`config.mk`:
```
export PLATFORM = asap7
export DESIGN_NAME = rgb2ycbcr
export DESIGN_NICKNAME = d
export VERILOG_FILES = /design/src/rtl/isp_pkg.sv /design/src/rtl/csc_mac.sv /design/src/rtl/rgb2ycbcr.sv
export SDC_FILE = /design/constraint.sdc
export NUM_CORES = 1
export LEC_CHECK = 0
export BUFFER_PORTS_ARGS = -buffer_cell BUFx2_ASAP7_75t_R
export CORE_UTILIZATION = 60
export CORNER = BC
export DETAILED_ROUTE_END_ITERATION = 6
export MAX_ROUTING_LAYER = M5
export PLACE_DENSITY = 0.76
export REMOVE_ABC_BUFFERS = 1
export SYNTH_ARGS = -nofsm -noshare
export SYNTH_HDL_FRONTEND = slang
export SYNTH_SLANG_ARGS = --single-unit
```
`constraint.sdc`:
```
# times in ps, capacitances in fF
create_clock -name clk -period 670 [get_ports clk]
set_clock_uncertainty 15 [all_clocks]
set_input_delay 67 -clock clk [delete_from_list [all_inputs] [get_ports clk]]
set_output_delay 67 -clock clk [all_outputs]
set_load 2 [all_outputs]
```
`src/rtl/isp_pkg.sv`:
```
// isp_pkg
// Shared constants for the ISP colour-conversion blocks.
// Holds the default component width, the BT.601 full-range coefficients
// (scaled by 256), the rounding offsets and the per-pixel sideband struct.
// No ports: this file is imported with "import isp_pkg::*;".
package isp_pkg;

   localparam int PIX_WID_DEF = 8;

   // Coefficients carry COEF_FRAC fractional bits; ROUND_OFS is one half LSB
   // of the final result so the closing right shift rounds to nearest.
   localparam int COEF_FRAC = 8;
   localparam int ROUND_OFS = 1 << (COEF_FRAC - 1);

   localparam int Y_KR  = 77;
   localparam int Y_KG  = 150;
   localparam int Y_KB  = 29;
   localparam int CB_KR = -43;
   localparam int CB_KG = -85;
   localparam int CB_KB = 128;
   localparam int CR_KR = 128;
   localparam int CR_KG = -107;
   localparam int CR_KB = -21;

   // Sideband flags that travel alongside each pixel.
   typedef struct packed {
      logic start;
      logic lineLast;
      logic last;
   } sideband_t;

   // Chroma is centred at mid-scale, so its offset is mid-scale (pre-shift)
   // plus the usual rounding half.
   function automatic int chromaOfs(input int pixWid);
      return (1 << (pixWid - 1 + COEF_FRAC)) + ROUND_OFS;
   endfunction

endpackage

```
`src/rtl/csc_mac.sv`:
```
// csc_mac
// One colour-space output channel: a 3-term signed multiply-accumulate with
// rounding offset, arithmetic shift and saturation to 0..2^PIX_WID-1.
// Three register stages (products, sum, saturated result), all advancing
// together when en_i is high.
// Ports:
//   clk, rst_n     clock, asynchronous active-low reset
//   en_i           pipeline advance enable
//   a_i, b_i, c_i  unsigned input components (R, G, B)
//   res_o          registered, saturated result
module csc_mac
   import isp_pkg::*;
#(
   parameter int PIX_WID = PIX_WID_DEF,
   parameter int K0      = 0,
   parameter int K1      = 0,
   parameter int K2      = 0,
   parameter int OFS     = ROUND_OFS
)(
   input  logic               clk,
   input  logic               rst_n,
   input  logic               en_i,
   input  logic [PIX_WID-1:0] a_i,
   input  logic [PIX_WID-1:0] b_i,
   input  logic [PIX_WID-1:0] c_i,
   output logic [PIX_WID-1:0] res_o
);

   // Narrow pixels still need room for 9-bit coefficients plus growth, so
   // the accumulator never drops below PIX_WID+11 bits.
   localparam int ACC_W = (2 * PIX_WID + 3 > PIX_WID + 11) ? 2 * PIX_WID + 3 : PIX_WID + 11;

   localparam logic signed [ACC_W-1:0] K0S  = ACC_W'(K0);
   localparam logic signed [ACC_W-1:0] K1S  = ACC_W'(K1);
   localparam logic signed [ACC_W-1:0] K2S  = ACC_W'(K2);
   localparam logic signed [ACC_W-1:0] OFSS = ACC_W'(OFS);
   localparam logic signed [ACC_W-1:0] MAXS = ACC_W'((1 << PIX_WID) - 1);

   logic signed [ACC_W-1:0] aExt, bExt, cExt;
   logic signed [ACC_W-1:0] prod0_q, prod1_q, prod2_q;
   logic signed [ACC_W-1:0] sum_d, sum_q;
   logic signed [ACC_W-1:0] scaled;
   logic [PIX_WID-1:0]      res_d, res_q;

   assign aExt = $signed({{(ACC_W - PIX_WID){1'b0}}, a_i});
   assign bExt = $signed({{(ACC_W - PIX_WID){1'b0}}, b_i});
   assign cExt = $signed({{(ACC_W - PIX_WID){1'b0}}, c_i});

   // Stage 2 adds the three products and the offset; stage 3 shifts the
   // registered sum and clamps it into the unsigned output range.
   always_comb begin
      sum_d  = prod0_q + prod1_q + prod2_q + OFSS;
      scaled = sum_q >>> COEF_FRAC;
      if (scaled[ACC_W-1]) begin
         res_d = '0;
      end else if (scaled > MAXS) begin
         res_d = '1;
      end else begin
         res_d = scaled[PIX_WID-1:0];
      end
   end

   // All three stages move in lockstep; holding en_i low freezes the whole
   // channel so a stalled pixel keeps its value.
   always_ff @(posedge clk or negedge rst_n) begin
      if (!rst_n) begin
         prod0_q <= '0;
         prod1_q <= '0;
         prod2_q <= '0;
         sum_q   <= '0;
         res_q   <= '0;
      end else if (en_i) begin
         prod0_q <= K0S * aExt;
         prod1_q <= K1S * bExt;
         prod2_q <= K2S * cExt;
         sum_q   <= sum_d;
         res_q   <= res_d;
      end
   end

   assign res_o = res_q;

endmodule

```
`src/rtl/rgb2ycbcr.sv`:
```
// rgb2ycbcr
// Streaming RGB to YCbCr (BT.601 full range) converter with valid/ready
// handshakes on both sides. Three-stage pipeline built from three csc_mac
// channels; valids and sideband flags ride alongside in this module.
// Defining RGB2YCBCR_422_EN adds a fourth stage that emits 4:2:2 output
// {Y, C, 0} with C alternating Cb (even pixel) / Cr (odd pixel), each the
// rounded average of the pair.
// Ports:
//   clk, rst_n                            clock, asynchronous active-low reset
//   src_valid/src_ready/src_data          input pixel {R,G,B}, R in MSBs
//   src_start/src_line_last/src_last      input sideband flags
//   dst_valid/dst_ready/dst_data          output pixel {Y,Cb,Cr}, Y in MSBs
//   dst_start/dst_line_last/dst_last      output sideband flags
module rgb2ycbcr
   import isp_pkg::*;
#(
   parameter int PIX_WID = PIX_WID_DEF
)(
   input  logic                 clk,
   input  logic                 rst_n,
   input  logic                 src_valid,
   output logic                 src_ready,
   input  logic [3*PIX_WID-1:0] src_data,
   input  logic                 src_start,
   input  logic                 src_line_last,
   input  logic                 src_last,
   output logic                 dst_valid,
   input  logic                 dst_ready,
   output logic [3*PIX_WID-1:0] dst_data,
   output logic                 dst_start,
   output logic                 dst_line_last,
   output logic                 dst_last
);

   logic               advance;
   logic [PIX_WID-1:0] rIn, gIn, bIn;
   logic [PIX_WID-1:0] yS3, cbS3, crS3;
   sideband_t          srcSb;
   logic [2:0]         vld_q;
   sideband_t          sb1_q, sb2_q, sb3_q;

   // A single global enable: every stage, bubbles included, moves only when
   // the output is not blocked, so nothing is lost, duplicated or compacted.
   assign advance   = !(dst_valid && !dst_ready);
   assign src_ready = advance;

   assign {rIn, gIn, bIn} = src_data;
   assign srcSb = {src_start, src_line_last, src_last};

   // Valid bits and sideband flags shadow the csc_mac data registers stage
   // for stage. Flags of a bubble are forced low so stale flags never leak.
   always_ff @(posedge clk or negedge rst_n) begin
      if (!rst_n) begin
         vld_q <= '0;
         sb1_q <= '0;
         sb2_q <= '0;
         sb3_q <= '0;
      end else if (advance) begin
         vld_q <= {vld_q[1:0], src_valid};
         sb1_q <= src_valid ? srcSb : '0;
         sb2_q <= sb1_q;
         sb3_q <= sb2_q;
      end
   end

   csc_mac #(.PIX_WID(PIX_WID), .K0(Y_KR), .K1(Y_KG), .K2(Y_KB), .OFS(ROUND_OFS)) uMacY (
      .clk(clk), .rst_n(rst_n), .en_i(advance),
      .a_i(rIn), .b_i(gIn), .c_i(bIn), .res_o(yS3)
   );

   csc_mac #(.PIX_WID(PIX_WID), .K0(CB_KR), .K1(CB_KG), .K2(CB_KB), .OFS(chromaOfs(PIX_WID))) uMacCb (
      .clk(clk), .rst_n(rst_n), .en_i(advance),
      .a_i(rIn), .b_i(gIn), .c_i(bIn), .res_o(cbS3)
   );

   csc_mac #(.PIX_WID(PIX_WID), .K0(CR_KR), .K1(CR_KG), .K2(CR_KB), .OFS(chromaOfs(PIX_WID))) uMacCr (
      .clk(clk), .rst_n(rst_n), .en_i(advance),
      .a_i(rIn), .b_i(gIn), .c_i(bIn), .res_o(crS3)
   );

`ifdef RGB2YCBCR_422_EN
   logic               phase_q;
   logic               isOdd;
   logic [PIX_WID-1:0] holdY_q, holdCb_q, holdCr_q;
   sideband_t          holdSb_q;
   logic               pendValid_q;
   logic [PIX_WID-1:0] pendY_q, pendC_q;
   sideband_t          pendSb_q;
   logic               outValid_q;
   logic [3*PIX_WID-1:0] outData_q;
   sideband_t          outSb_q;
   logic [PIX_WID:0]   cbSum, crSum;

   // A frame start always opens a new pair, regardless of leftover phase.
   assign isOdd = sb3_q.start ? 1'b0 : phase_q;
   assign cbSum = {1'b0, holdCb_q} + {1'b0, cbS3} + (PIX_WID + 1)'(1);
   assign crSum = {1'b0, holdCr_q} + {1'b0, crS3} + (PIX_WID + 1)'(1);

   // Even pixels wait in the hold register. When the odd partner arrives
   // the even pixel leaves with the averaged Cb and the odd pixel is parked
   // with the averaged Cr, going out on the next advancing cycle. An odd
   // pixel is always followed by an even one, so the park slot is free
   // whenever it is loaded.
   always_ff @(posedge clk or negedge rst_n) begin
      if (!rst_n) begin
         phase_q     <= 1'b0;
         holdY_q     <= '0;
         holdCb_q    <= '0;
         holdCr_q    <= '0;
         holdSb_q    <= '0;
         pendValid_q <= 1'b0;
         pendY_q     <= '0;
         pendC_q     <= '0;
         pendSb_q    <= '0;
         outValid_q  <= 1'b0;
         outData_q   <= '0;
         outSb_q     <= '0;
      end else if (advance) begin
         outValid_q  <= 1'b0;
         pendValid_q <= 1'b0;
         if (vld_q[2] && isOdd) begin
            outValid_q  <= 1'b1;
            outData_q   <= {holdY_q, cbSum[PIX_WID:1], {PIX_WID{1'b0}}};
            outSb_q     <= holdSb_q;
            pendValid_q <= 1'b1;
            pendY_q     <= yS3;
            pendC_q     <= crSum[PIX_WID:1];
            pendSb_q    <= sb3_q;
         end else if (pendValid_q) begin
            outValid_q <= 1'b1;
            outData_q  <= {pendY_q, pendC_q, {PIX_WID{1'b0}}};
            outSb_q    <= pendSb_q;
         end
         if (vld_q[2] && !isOdd) begin
            holdY_q  <= yS3;
            holdCb_q <= cbS3;
            holdCr_q <= crS3;
            holdSb_q <= sb3_q;
         end
         if (vld_q[2]) begin
            phase_q <= sb3_q.lineLast ? 1'b0 : !isOdd;
         end
      end
   end

   assign dst_valid     = outValid_q;
   assign dst_data      = outData_q;
   assign dst_start     = outSb_q.start;
   assign dst_line_last = outSb_q.lineLast;
   assign dst_last      = outSb_q.last;
`else
   assign dst_valid     = vld_q[2];
   assign dst_data      = {yS3, cbS3, crS3};
   assign dst_start     = sb3_q.start;
   assign dst_line_last = sb3_q.lineLast;
   assign dst_last      = sb3_q.last;
`endif

endmodule
```
# == Word-level counts from Yosys, hierarchy flattened ==
# Index checks and enable logic that the tools add are counted.
# classes
n_addsub,9
mul,7
order_cmp,3
muxes,7
reduce_logical,3
# ops
cell,count
adder 19 bit,4
2-to-1 mux 8 bit,6
adder 19 x 17 -> 19 bit (second input constant),2
multiplier 8 x 9 -> 17 bit (first input constant),2
> comparator 11 x 9 -> 1 bit (second input constant),3
multiplier 7 x 8 -> 15 bit (first input constant),2
adder 16 x 19 -> 19 bit,1
adder 19 x 16 -> 19 bit,1
adder 19 x 9 -> 19 bit (second input constant),1
multiplier 7 x 9 -> 16 bit (first input constant),1
multiplier 6 x 9 -> 15 bit (first input constant),1
multiplier 5 x 8 -> 13 bit (first input constant),1
2-to-1 mux 3 bit,1
logical NOT 1 bit,2
logical AND 1 bit,1
# totals
reg_bits,241
wordCells,54

# == Logic depth before layout (Yosys ltp) ==
# Gate-level depths: netlist (run 1).
# depth
word_depth,3
depth_mapped,19
ltp_nobuf,17

# == Hierarchy ==
# From an unflattened synthesis (run 1), not the netlist that was laid out.
# unflattened
hier_cells,2002
hier_area_um2,269.249
# modules_own_cells
mod,instances,cells_each,area_per_inst_um2
csc_mac (uMacY),1,712,94.114
csc_mac (uMacCb),1,670,88.953
csc_mac (uMacCr),1,572,78.280
rgb2ycbcr,1,48,7.902

# == Worst setup path before layout (run 1) ==
# Ideal clock, no wire load.
# synth_path
path_type,in2reg
start,input port src_data[4]
end,register uMacCr.prod2_q[11]
arrival_time_ps,532.1
slack_ps,108.3
stages,17
path_buffers,1
path_cell_list,BUFx2 > INVx1 > FAx1 > NAND2x1 > FAx1 > FAx1 > AND2x2 > AND4x1 > OR4x1 > OR5x1 > AO221x1 > INVx1 > FAx1 > OA21x2 > OAI21x1 > OR2x2 > OA21x2
# synth_via
elab_chain_len,1
# synth_rtl
element,line,source
from (decl),rgb2ycbcr.sv:23,"input logic [3*PIX_WID-1:0] src_data,"
multiplier 6 x 9 -> 15 bit,csc_mac.sv:75,prod2_q <= K2S * cExt;
to (signal assigned),csc_mac.sv:75,
to (decl),csc_mac.sv:40,"logic signed [ACC_W-1:0] prod0_q, prod1_q, prod2_q;"
# No other way between the ends.
# A chain may end at the register's enable or synchronous reset.

# == Worst setup path after layout (run 1) ==
# Ends and elaborated chain as after synthesis.

==> results of run 1 <==
power groups by stage:
| stage | registers (W) | clock network [W] | logic (W) |
|---|---|---|---|
| 3_5_place_dp | 0.000817 | 0 | 0.00279 |
| 3_3_place_gp | 0.000816 | 0 | 0.00275 |
| 2_1_floorplan | 0.000779 | 0 | 0.00261 |
| 4_1_cts | 0.000809 | 0.000348 | 0.00279 |
| 5_1_grt | 0.000817 | 0.000360 | 0.00291 |
| 6_report | 0.000808 | 0.000345 | 0.00280 |
worst min-delay path by stage:
stage,from,to,slack (ps)
2_1_floorplan,vld_q[1],vld_q[2],21
3_3_place_gp,vld_q[1],vld_q[2],22
3_5_place_dp,vld_q[1],vld_q[2],22
4_1_cts,src_valid,vld_q[0],0.2
5_1_grt,src_valid,vld_q[0],0.3
6_report,rst_n,sb2_q[2],-3
cells by family after synthesis:
logic type,count (synthesis),synth area share [%]
buffers and inverters,258,5.96
adder cells (fa/ha/maj),156,11.5
AND/OR/NAND/NOR,497,18.7
AO/OA/AOI/OAI,419,18.8
other,1,0.0182
XOR/XNOR,267,17.9
flip-flops,172,27.1
per-layer routing:
metal | global-route usage [%] | vias up
M7 | - | -
M6 | - | 0
M5 | 1.91 | 0
M4 | 1.65 | 73
M3 | 25.0 | 807
M2 | 27.2 | 9102
M1 | - | 5882
sequential cells by signal, summed over array words and instances (netlist names), 6 cells and up:
register,cells
uMacY.sum_q,9
uMacCr.prod2_q,14
uMacCb.res_o,8
uMacY.prod0_q,12
uMacCr.sum_q,11
uMacY.prod2_q,11
uMacCb.prod2_q,7
uMacCb.prod0_q,15
uMacY.prod1_q,10
uMacCr.prod1_q,16
uMacCb.sum_q,11
uMacY.res_o,8
uMacCr.prod0_q,6
uMacCr.res_o,8
uMacCb.prod1_q,14
worst max-delay path, stage by stage:
cell	delay [ps]
BUFx2	26
INVx1	47
FAx1	65
NAND2x1	26
FAx1	52
FAx1	57
AND2x2	36
AND4x1	15
OR4x1	25
OR5x1	32
AO221x1	27
INVx1	12
FAx1	22
OA21x2	22
OAI21x1	12
OR2x2	19
OA21x2	14
cell usage after synthesis (22+ instances only):
cell / n / area, um^2
OA21x2: 67 / 6.84
XOR2x2: 115 / 18.4
AND3x1: 68 / 5.95
NOR2x1: 110 / 9.62
OR3x1: 43 / 3.76
XNOR2x2: 143 / 22.9
FAx1: 99 / 20.2
AND2x2: 107 / 9.36
OA211x2: 41 / 4.78
AO21x1: 181 / 15.8
MAJx2: 57 / 7.48
AND4x1: 26 / 2.65
NAND2x1: 90 / 7.87
OR2x2: 22 / 1.92
OAI21x1: 22 / 2.57
BUFx2: 79 / 5.76
DFFASRHQNx1: 172 / 65.2
AOI21x1: 33 / 3.85
INVx1: 162 / 7.09
final cells by class:
class | count | area, um^2 | share of cell area, %
repair buffers | 70 | 5.57 | 2.17
well taps | 146 | 4.26 | 1.66
tie cells | 172 | 7.52 | 2.93
multi-input cells | 1339 | 161 | 62.7
inverters | 167 | 7.42 | 2.89
clock inverters | 12 | 1.82 | 0.710
clock buffers | 20 | 4.01 | 1.56
flip-flops and latches | 172 | 65.2 | 25.4
stage by stage:
| step | hold WS, ps | util (%) | std cells |
|---|---|---|---|
| floorplan | 20.6 | - | 1850 |
| global placement | 21.6 | 63.7 | 2066 |
| detailed placement | 21.6 | 63.7 | 2066 |
| CTS | 0.200 | 65.2 | 2098 |
| global route | 0.345 | 65.2 | 2098 |
| finish | -3.15 | 65.2 | 2098 |
==> results.ini, run 1 <==
[status]
outcome = finished, violations left
failed_checks = negative hold slack

[cts]
htree_levels = 4
clkTransAtPathRegs_ps = 13
cts_max_path_buffers = 2
cts-root-buf = BUFx4
clkLatencyLatePin_ps = 66
cts_setup_buffers = 0
hold_buffers = 0
cts_sinks = 172
cts_buffers = 17
cts_tree = done
cts_resized = 0

[power_and_ir_drop]
p_per_area_mw_per_mm2 = 15400
pwr-share-seq_pct = 20.5
ir_drop_mv = 7.96
switchingPower_w = 0.00157
p_clk_share_pct = 8.7
p_leak_nw = 156
finalPower_w = 0.00395
comb_power_share_pct = 70.8
switching_share_pct = 39.8
internal_power_w = 0.00238

[sta]
fin_crit_sh_pct = 82.5
relSlewSlack_pct = 35.8
hold_ws_ps = -3.15
grt_setup_unrepaired = false
setup_viol = 0
maxSlewViolCount = 0
setup_ws_ps = 117
maxClockFrequency_mhz = 1810
finalCriticalPeriod_ps = 553
setup_tns_ps = 0
hold_viol_final = 3
worst_pin_slew_ps = 205

[drt]
topRoutingLayerUsed = M5
drtPass1Iterations = 4
drt_iter0_drc = 498
via_count = 15900
drc = 0
wl_per_cell_um = 2.16
wl_m4_um = 383
wl_um = 4540
wl_m3_um = 2440
wl_m2_um = 1640
via_per_inst = 7.56
drt.antenna.violating_nets = 0

[floorplanning]
die_area_um2 = 485
die_h_um = 22.0
io_pins = 60
die_w_um = 22.0
core_um2 = 394
start_util_pct = 61.0
fp-row-count = 73

[yosys]
ys_seq_elements = 172
synth_seq_area_share_pct = 27.1
synth-async-reset-ratio_pct = 100
syn_area_um2 = 240
syn_inst = 1770
synth_cell_types = 46
yosys_most_used_dff = DFFASRHQNx1
ys_warn_count = 1
avgSynthCellArea_um2 = 0.136

[critical_path]
critPathRequiredTime_ps = 702
startpoint = src_data[4]
r2r_end = uMacY.sum_q[15]
end_kind = flip-flop
r2r-start = uMacY.prod0_q[11]
critical_path_class = input port to flip-flop
crit_end = uMacCr.prod2_q[11]
ff2ff_path_depth = 9
arrival_ps = 584
startpoint_type = input port
cp_max_fo = 12
r2r_slack_ps = 245

[placed_design]
dp_hpwl_um = 3540
io_buffers = 59
place_congestion = 0.657
place_ws_ps = 61.7
dpl-instance-area_um2 = 251

[global_route]
grt_max_degree = 111
grt_remaining_overflow = 0
grt_usage_pct = 15.0
grt_pass1_wl_um = 7350
grt_pass1_vias = 14400

[layout]
diodes = 0
drive_above_1_share_pct = 35.2
fin_area_um2 = 257
final_common_cell = AO21x1
final_cell_mix = AO21x1 (181), DFFASRHQNx1 (172), TIEHIx1 (172)
synthToLayoutAreaGrowth_pct = 6.78
nFillCells = 2036
nNetsFinal = 2069

[min_path]
hold_path_class = input port to asynchronous set/reset pin

[run]
cap_violations = 0

Note: power is estimated with default switching activity, not from simulation.
==> run 2: changes to the inputs <==
--- a/config.mk
+++ b/config.mk
@@ -5,6 +5,7 @@
 export SDC_FILE = /design/constraint.sdc
 export NUM_CORES = 1
 export LEC_CHECK = 0
+export ABC_AREA = 1
 export BUFFER_PORTS_ARGS = -buffer_cell BUFx2_ASAP7_75t_R
 export CORE_UTILIZATION = 60
 export CORNER = BC
==> constraint.sdc (replaced) <==
# times in ps, capacitances in fF
create_clock -name clk -period 510 [get_ports clk]
set_clock_uncertainty 15 [all_clocks]
set_input_delay 51 -clock clk [delete_from_list [all_inputs] [get_ports clk]]
set_output_delay 51 -clock clk [all_outputs]
set_load 2 [all_outputs]
==> results.ini, run 2 <==
[drt]
via_count = 16000
drc = 0
wl_um = 4450
drt.antenna.violating_nets = 0
via_per_inst = 7.12
drtPass1Iterations = 4
drt_iter0_drc = 333
wl_per_cell_um = 1.98

[cts]
cts-root-buf = BUFx4
cts_buffers = 17
hold_buffers = 19
cts_sinks = 172
clkLatencyLatePin_ps = 65
clkTransAtPathRegs_ps = 14
cts_resized = 0
cts_setup_buffers = 0
cts_max_path_buffers = 2
htree_levels = 4
cts_tree = done

[yosys]
syn_area_um2 = 240
synthXorXnorAreaFrac_pct = 16.5
ys_warn_count = 1
yosysTopAreaCellShare_pct = 27.1
ys_top_cells_by_area = DFFASRHQNx1 (27%), XOR2x2 (13%), FAx1 (8.4%), AO21x1 (8.1%), NOR2x1 (7.7%)
yosysTopAreaCell = DFFASRHQNx1
yosysMostFrequentCell = INVx1
synth_cell_types = 42
synth_compound_area_share_pct = 19.0
synth-simple-area-share_pct = 21.7
synth-async-reset-ratio_pct = 100
yosys_most_used_dff = DFFASRHQNx1
synth_seq_area_share_pct = 27.1
synth_comb_area_leader = simple AND/OR/NAND/NOR gates
syn_inst = 1863
avgSynthCellArea_um2 = 0.129
ys_seq_elements = 172
synth.cells.most_frequent = INVx1 (232), AO21x1 (223), NOR2x1 (211), XOR2x2 (189), DFFASRHQNx1 (172)
synthAdderAreaFrac_pct = 9.06

[critical_path]
critPathMaxStageDelay_ps = 56
startpoint_type = input port
arrival_ps = 453
critPathRequiredTime_ps = 541
startpoint = src_data[1]
critical_path_class = input port to flip-flop
r2r_slack_ps = 142
ff2ff_path_depth = 11
crit_end = uMacCr.prod2_q[11]
cpMaxStageDelayCell = FAx1
cp_num_buf_inv = 6
cp_max_fo = 12
r2r-start = uMacY.prod1_q[11]
path_depth = 18
end_kind = flip-flop
crit_chain = BUFx2, BUFx2, INVx1, FAx1, NAND2x1, FAx1, FAx1, INVx1, NAND2x1, OAI21x1, AOI21x1, INVx1, FAx1, INVx1, AND2x2, AO21x1, XOR2x2, AO21x1
crit_family = adder cells
r2r_end = uMacY.sum_q[14]

[placed_design]
place_inst = 2193
place_congestion = 0.661
dpl-instance-area_um2 = 253
dp_hpwl_um = 3560
io_buffers = 59

[global_route]
grtUsagem3_pct = 24.7
grt_pass1_vias = 14900
grt_remaining_overflow = 0
grt-busiest-layer = M2
grt_usage_pct = 15.1
grt_max_degree = 76
grt_pass1_wl_um = 7330
use_m4_pct = 1.49
grtUsagem2_pct = 27.6

[layout]
fin_area_um2 = 260
final_common_cell = INVx1
final_cell_count_no_fill = 2244
largest_reg_flops = 16
top_register = uMacCr.prod1_q
final_cell_mix = INVx1 (231), AO21x1 (223), NOR2x1 (210)
synthToLayoutAreaGrowth_pct = 8.25
diodes = 0
drive_above_1_share_pct = 28.8
nNetsFinal = 2216
top_regs = uMacCr.prod1_q (16), uMacCb.prod0_q (15)

[power_and_ir_drop]
finalPower_w = 0.00565
p_per_area_mw_per_mm2 = 21700
ir_drop_mv = 8.53
p_leak_nw = 156

[floorplanning]
die_h_um = 22.0
core_um2 = 394
fp-row-count = 73
die_w_um = 22.0
io_pins = 60
die_area_um2 = 485
start_util_pct = 61.0

[sta]
maxClockFrequency_mhz = 2370
maxSlewViolCount = 0
hold_viol_final = 0
worst_pin_slew_ps = 254
finalCriticalPeriod_ps = 422
grt_setup_unrepaired = false
setup_tns_ps = 0
relSlewSlack_pct = 20.6
fin_crit_sh_pct = 82.8
setup_viol = 0
hold_ws_ps = 2.82

[min_path]
hold_path_class = input port to asynchronous set/reset pin

[status]
outcome = finished, final reports clean

[run]
cap_violations = 0

==> run 2: changes by cell type in the layout (fill, tap and decap cells not counted), sizes merged, moves of 25 or more <==
cell	before	now
OA211	41	7
AO21	181	223
AND2	108	141
INV	176	245
BUF	90	122
NOR2	110	212
OR3	43	3
MAJ	57	12
OA21	67	42
NAND2	91	142
XNOR2	151	50
XOR2	116	196
OAI21	22	69
==> run 2: cells by family after synthesis <==
logic type               after synthesis
AO/OA/AOI/OAI                        448
XOR/XNOR                             246
adder cells (fa/ha/maj)              111
buffers and inverters                305
flip-flops                           172
other                                  1
AND/OR/NAND/NOR                      580
==> run 2: worst min-delay path by stage <==
stage                           from            endpoint  slack (ps)  cells past startpoint
finish                         rst_n  uMacCb.prod1_q[12]           3                      3
global route             src_data[2]   uMacCb.prod2_q[9]         0.5                      2
CTS                      src_data[6]  uMacCb.prod2_q[13]         0.3                      2
detailed placement  uMacCb.sum_q[18]    uMacCb.sum_q[18]          22                      1
global placement    uMacCb.sum_q[18]    uMacCb.sum_q[18]          22                      1
floorplan                      rst_n            dst_last          19                      0
==> run 2: cell type report <==
| type | count | area, um^2 |
|---|---|---|
| Clock inverter | 10 | 1.39 |
| Tap cell | 146 | 4.26 |
| Fill cell | 2134 | 134 |
| Tie cell | 172 | 7.52 |
| Timing Repair Buffer | 101 | 7.93 |
| Multi-Input combinational cell | 1385 | 159 |
| Sequential cell | 172 | 65.2 |
| Inverter | 237 | 10.5 |
| Clock buffer | 21 | 4.13 |
==> run 2: worst register-to-register path, delay by kind of cell (launching register included) <==
kind | cells | stage delay [ps]
AOI/OAI and AO/OA | 2 | 23
xor gates and xnor gates | 1 | 26
adders and majority gates | 2 | 117
buffers and inverters | 2 | 44
DFF | 1 | 56
and+or+nand+nor | 4 | 74
==> run 2: metal layers <==
metal  vias to the layer above  routed length (um)
M4                          63                 357
M3                         798                2350
M7                           -                   0
M1                        5991                   -
M2                        9117                1660
M5                           0                  86
M6                           0                   0
==> run 2: stage by stage <==
step,utilization (%),setup WS [ps]
after floorplan,-,-585
after global placement,64.3,50.3
after detailed placement,64.3,37.1
after CTS,66.1,95.8
after global routing,66.1,80.3
final,66.1,87.9
==> run 2: report_power, final <==
part	internal (W)	switching, W	total (W)
logic	0.00218	0.00194	0.00412
clock network	0.000239	0.000209	0.000448
registers	0.000848	0.000229	0.00108
total	0.00327	0.00238	0.00565
==> run 3: changes to the inputs <==
==> constraint.sdc (replaced) <==
# times in ps, capacitances in fF
create_clock -name clk -period 390 [get_ports clk]
set_clock_uncertainty 15 [all_clocks]
set_input_delay 39 -clock clk [delete_from_list [all_inputs] [get_ports clk]]
set_output_delay 39 -clock clk [all_outputs]
set_load 2 [all_outputs]
==> results.ini, run 3 (synthesis gave the netlist of run 2 again) <==
[layout]
drive_above_1_share_pct = 33.1
multi_input_area_um2 = 159
largest_reg_flops = 16
top_regs = uMacCr.prod1_q (16), uMacCb.prod0_q (15)
nFillCells = 2074
final_common_cell = INVx1
diodes = 0
regArea_um2 = 65.2
utilization_pct = 69.2
synthToLayoutAreaGrowth_pct = 13.4
final_cell_mix = INVx1 (231), AO21x1 (223), NOR2x1 (210)
nNetsFinal = 2350
top_register = uMacCr.prod1_q
fin_area_um2 = 273

[critical_path]
r2r_slack_ps = 45
r2r_end = uMacY.sum_q[14]
startpoint = src_data[20]
cp_max_fo = 4
critical_path_class = input port to flip-flop
end_kind = flip-flop
r2r-start = uMacY.prod1_q[10]
ff2ff_path_depth = 11
startpoint_type = input port
arrival_ps = 408
critPathRequiredTime_ps = 421

[placed_design]
dpl-instance-area_um2 = 265
place_congestion = 0.669
place_ws_ps = -41.3
io_buffers = 59
dp_hpwl_um = 3750

[power_and_ir_drop]
internal_power_w = 0.00438
p_leak_nw = 166
comb_power_share_pct = 73.3
switchingPower_w = 0.00314
finalPower_w = 0.00752
switching_share_pct = 41.8
p_per_area_mw_per_mm2 = 27600
pwr-share-seq_pct = 18.7
ir_drop_mv = 11.1
p_clk_share_pct = 8.0

[sta]
finalCriticalPeriod_ps = 377
maxClockFrequency_mhz = 2650
grt_setup_unrepaired = false
worst_pin_slew_ps = 213
relSlewSlack_pct = 33.4
hold_viol_final = 0
fin_crit_sh_pct = 96.8
hold_ws_ps = 3.95
setup_viol = 0
maxSlewViolCount = 0
setup_ws_ps = 12.6

[floorplanning]
die_h_um = 22.0
core_um2 = 394
start_util_pct = 61.0
io_pins = 60
fp-row-count = 73
die_area_um2 = 485
die_w_um = 22.0

[cts]
cts_resized = 0
cts_tree = done
cts_sinks = 172
cts_max_path_buffers = 2
cts-root-buf = BUFx4
clkTransAtPathRegs_ps = 15
cts_buffers = 17
clkLatencyLatePin_ps = 65
htree_levels = 4

[drt]
drt_iter0_drc = 382
wl_um = 4610
drt.antenna.violating_nets = 0
via_count = 16500
drtPass1Iterations = 6
drc = 0
wl_per_cell_um = 1.94
via_per_inst = 6.95

[global_route]
grt_pass1_wl_um = 7540
grt_remaining_overflow = 0
grt_max_degree = 67
grt_pass1_vias = 15500
grt_usage_pct = 15.5

[status]
outcome = finished, final reports clean

[run]
cap_violations = 0

[min_path]
holdPathStages = 4
worstHoldStart = src_data[9]
holdPathEnd = uMacCr.prod1_q[1]
hold_path_class = input port to flip-flop

## run 3: final cells by class
cell class,count,area share [%]
multi-input combinational,1385,58.4
sequential,172,23.9
timing repair buffer,235,7.41
inverter,237,3.84
tie,172,2.76
clock buffer,22,1.60
tap,146,1.56
clock inverter,9,0.465
## run 3: repair_timing
item	4_1_cts	5_1_grt
setup buffers	0	2
endpoints found under the setup margin	0	2
endpoints found under the hold margin	61	1
hold buffers	25	1
## run 3: metrics by stage
| step | instances | setup TNS, ps |
|---|---|---|
| 5_1_grt | 2378 | 0 |
| 3_3_place_gp | 2319 | -295 |
| 6_report | 2378 | 0 |
| 3_5_place_dp | 2319 | -457 |
| 4_1_cts | 2375 | 0 |
| 2_1_floorplan | 1966 | -86988 |
## run 3: worst max-delay path, cell delays in order
cell,delay (ps)
BUFx2,11
BUFx2,15
INVx1,24
FAx1,71
NAND3x1,27
FAx1,99
FAx1,52
FAx1,25
XOR2x2,30
AO21x1,13
## run 3: per-layer routing
layer | part of all wire, % | wire length [um] | up-vias | GRT usage (%)
M1 | - | - | 6253 | -
M2 | 36 | 1670 | 9359 | 27.7
M3 | 54 | 2490 | 847 | 26.2
M4 | 8.4 | 385 | 73 | 1.57
M5 | 1.4 | 66 | 0 | 1.87
M6 | 0 | 0 | 0 | -
M7 | 0 | 0 | - | -
## run 3: worst max path at each step
stage,to,slack (ps),cells after the start
3_5_place_dp,uMacCr.prod2_q[11],-41,17
6_report,uMacY.prod0_q[9],13,10
5_1_grt,uMacY.prod0_q[9],3,10
2_1_floorplan,uMacY.sum_q[16],-701,5
3_3_place_gp,uMacCr.prod2_q[11],-29,16
4_1_cts,uMacCr.prod2_q[11],10,18
## run 3: power by group through the flow
stage / logic [W] / clock network [W] / registers (W)
after floorplan: 0.00511 / 0 / 0.00137
after global placement: 0.00543 / 0 / 0.00142
after detailed placement: 0.00549 / 0 / 0.00142
after CTS: 0.00551 / 0.000604 / 0.00141
after global routing: 0.00575 / 0.000623 / 0.00143
final: 0.00551 / 0.000600 / 0.00141
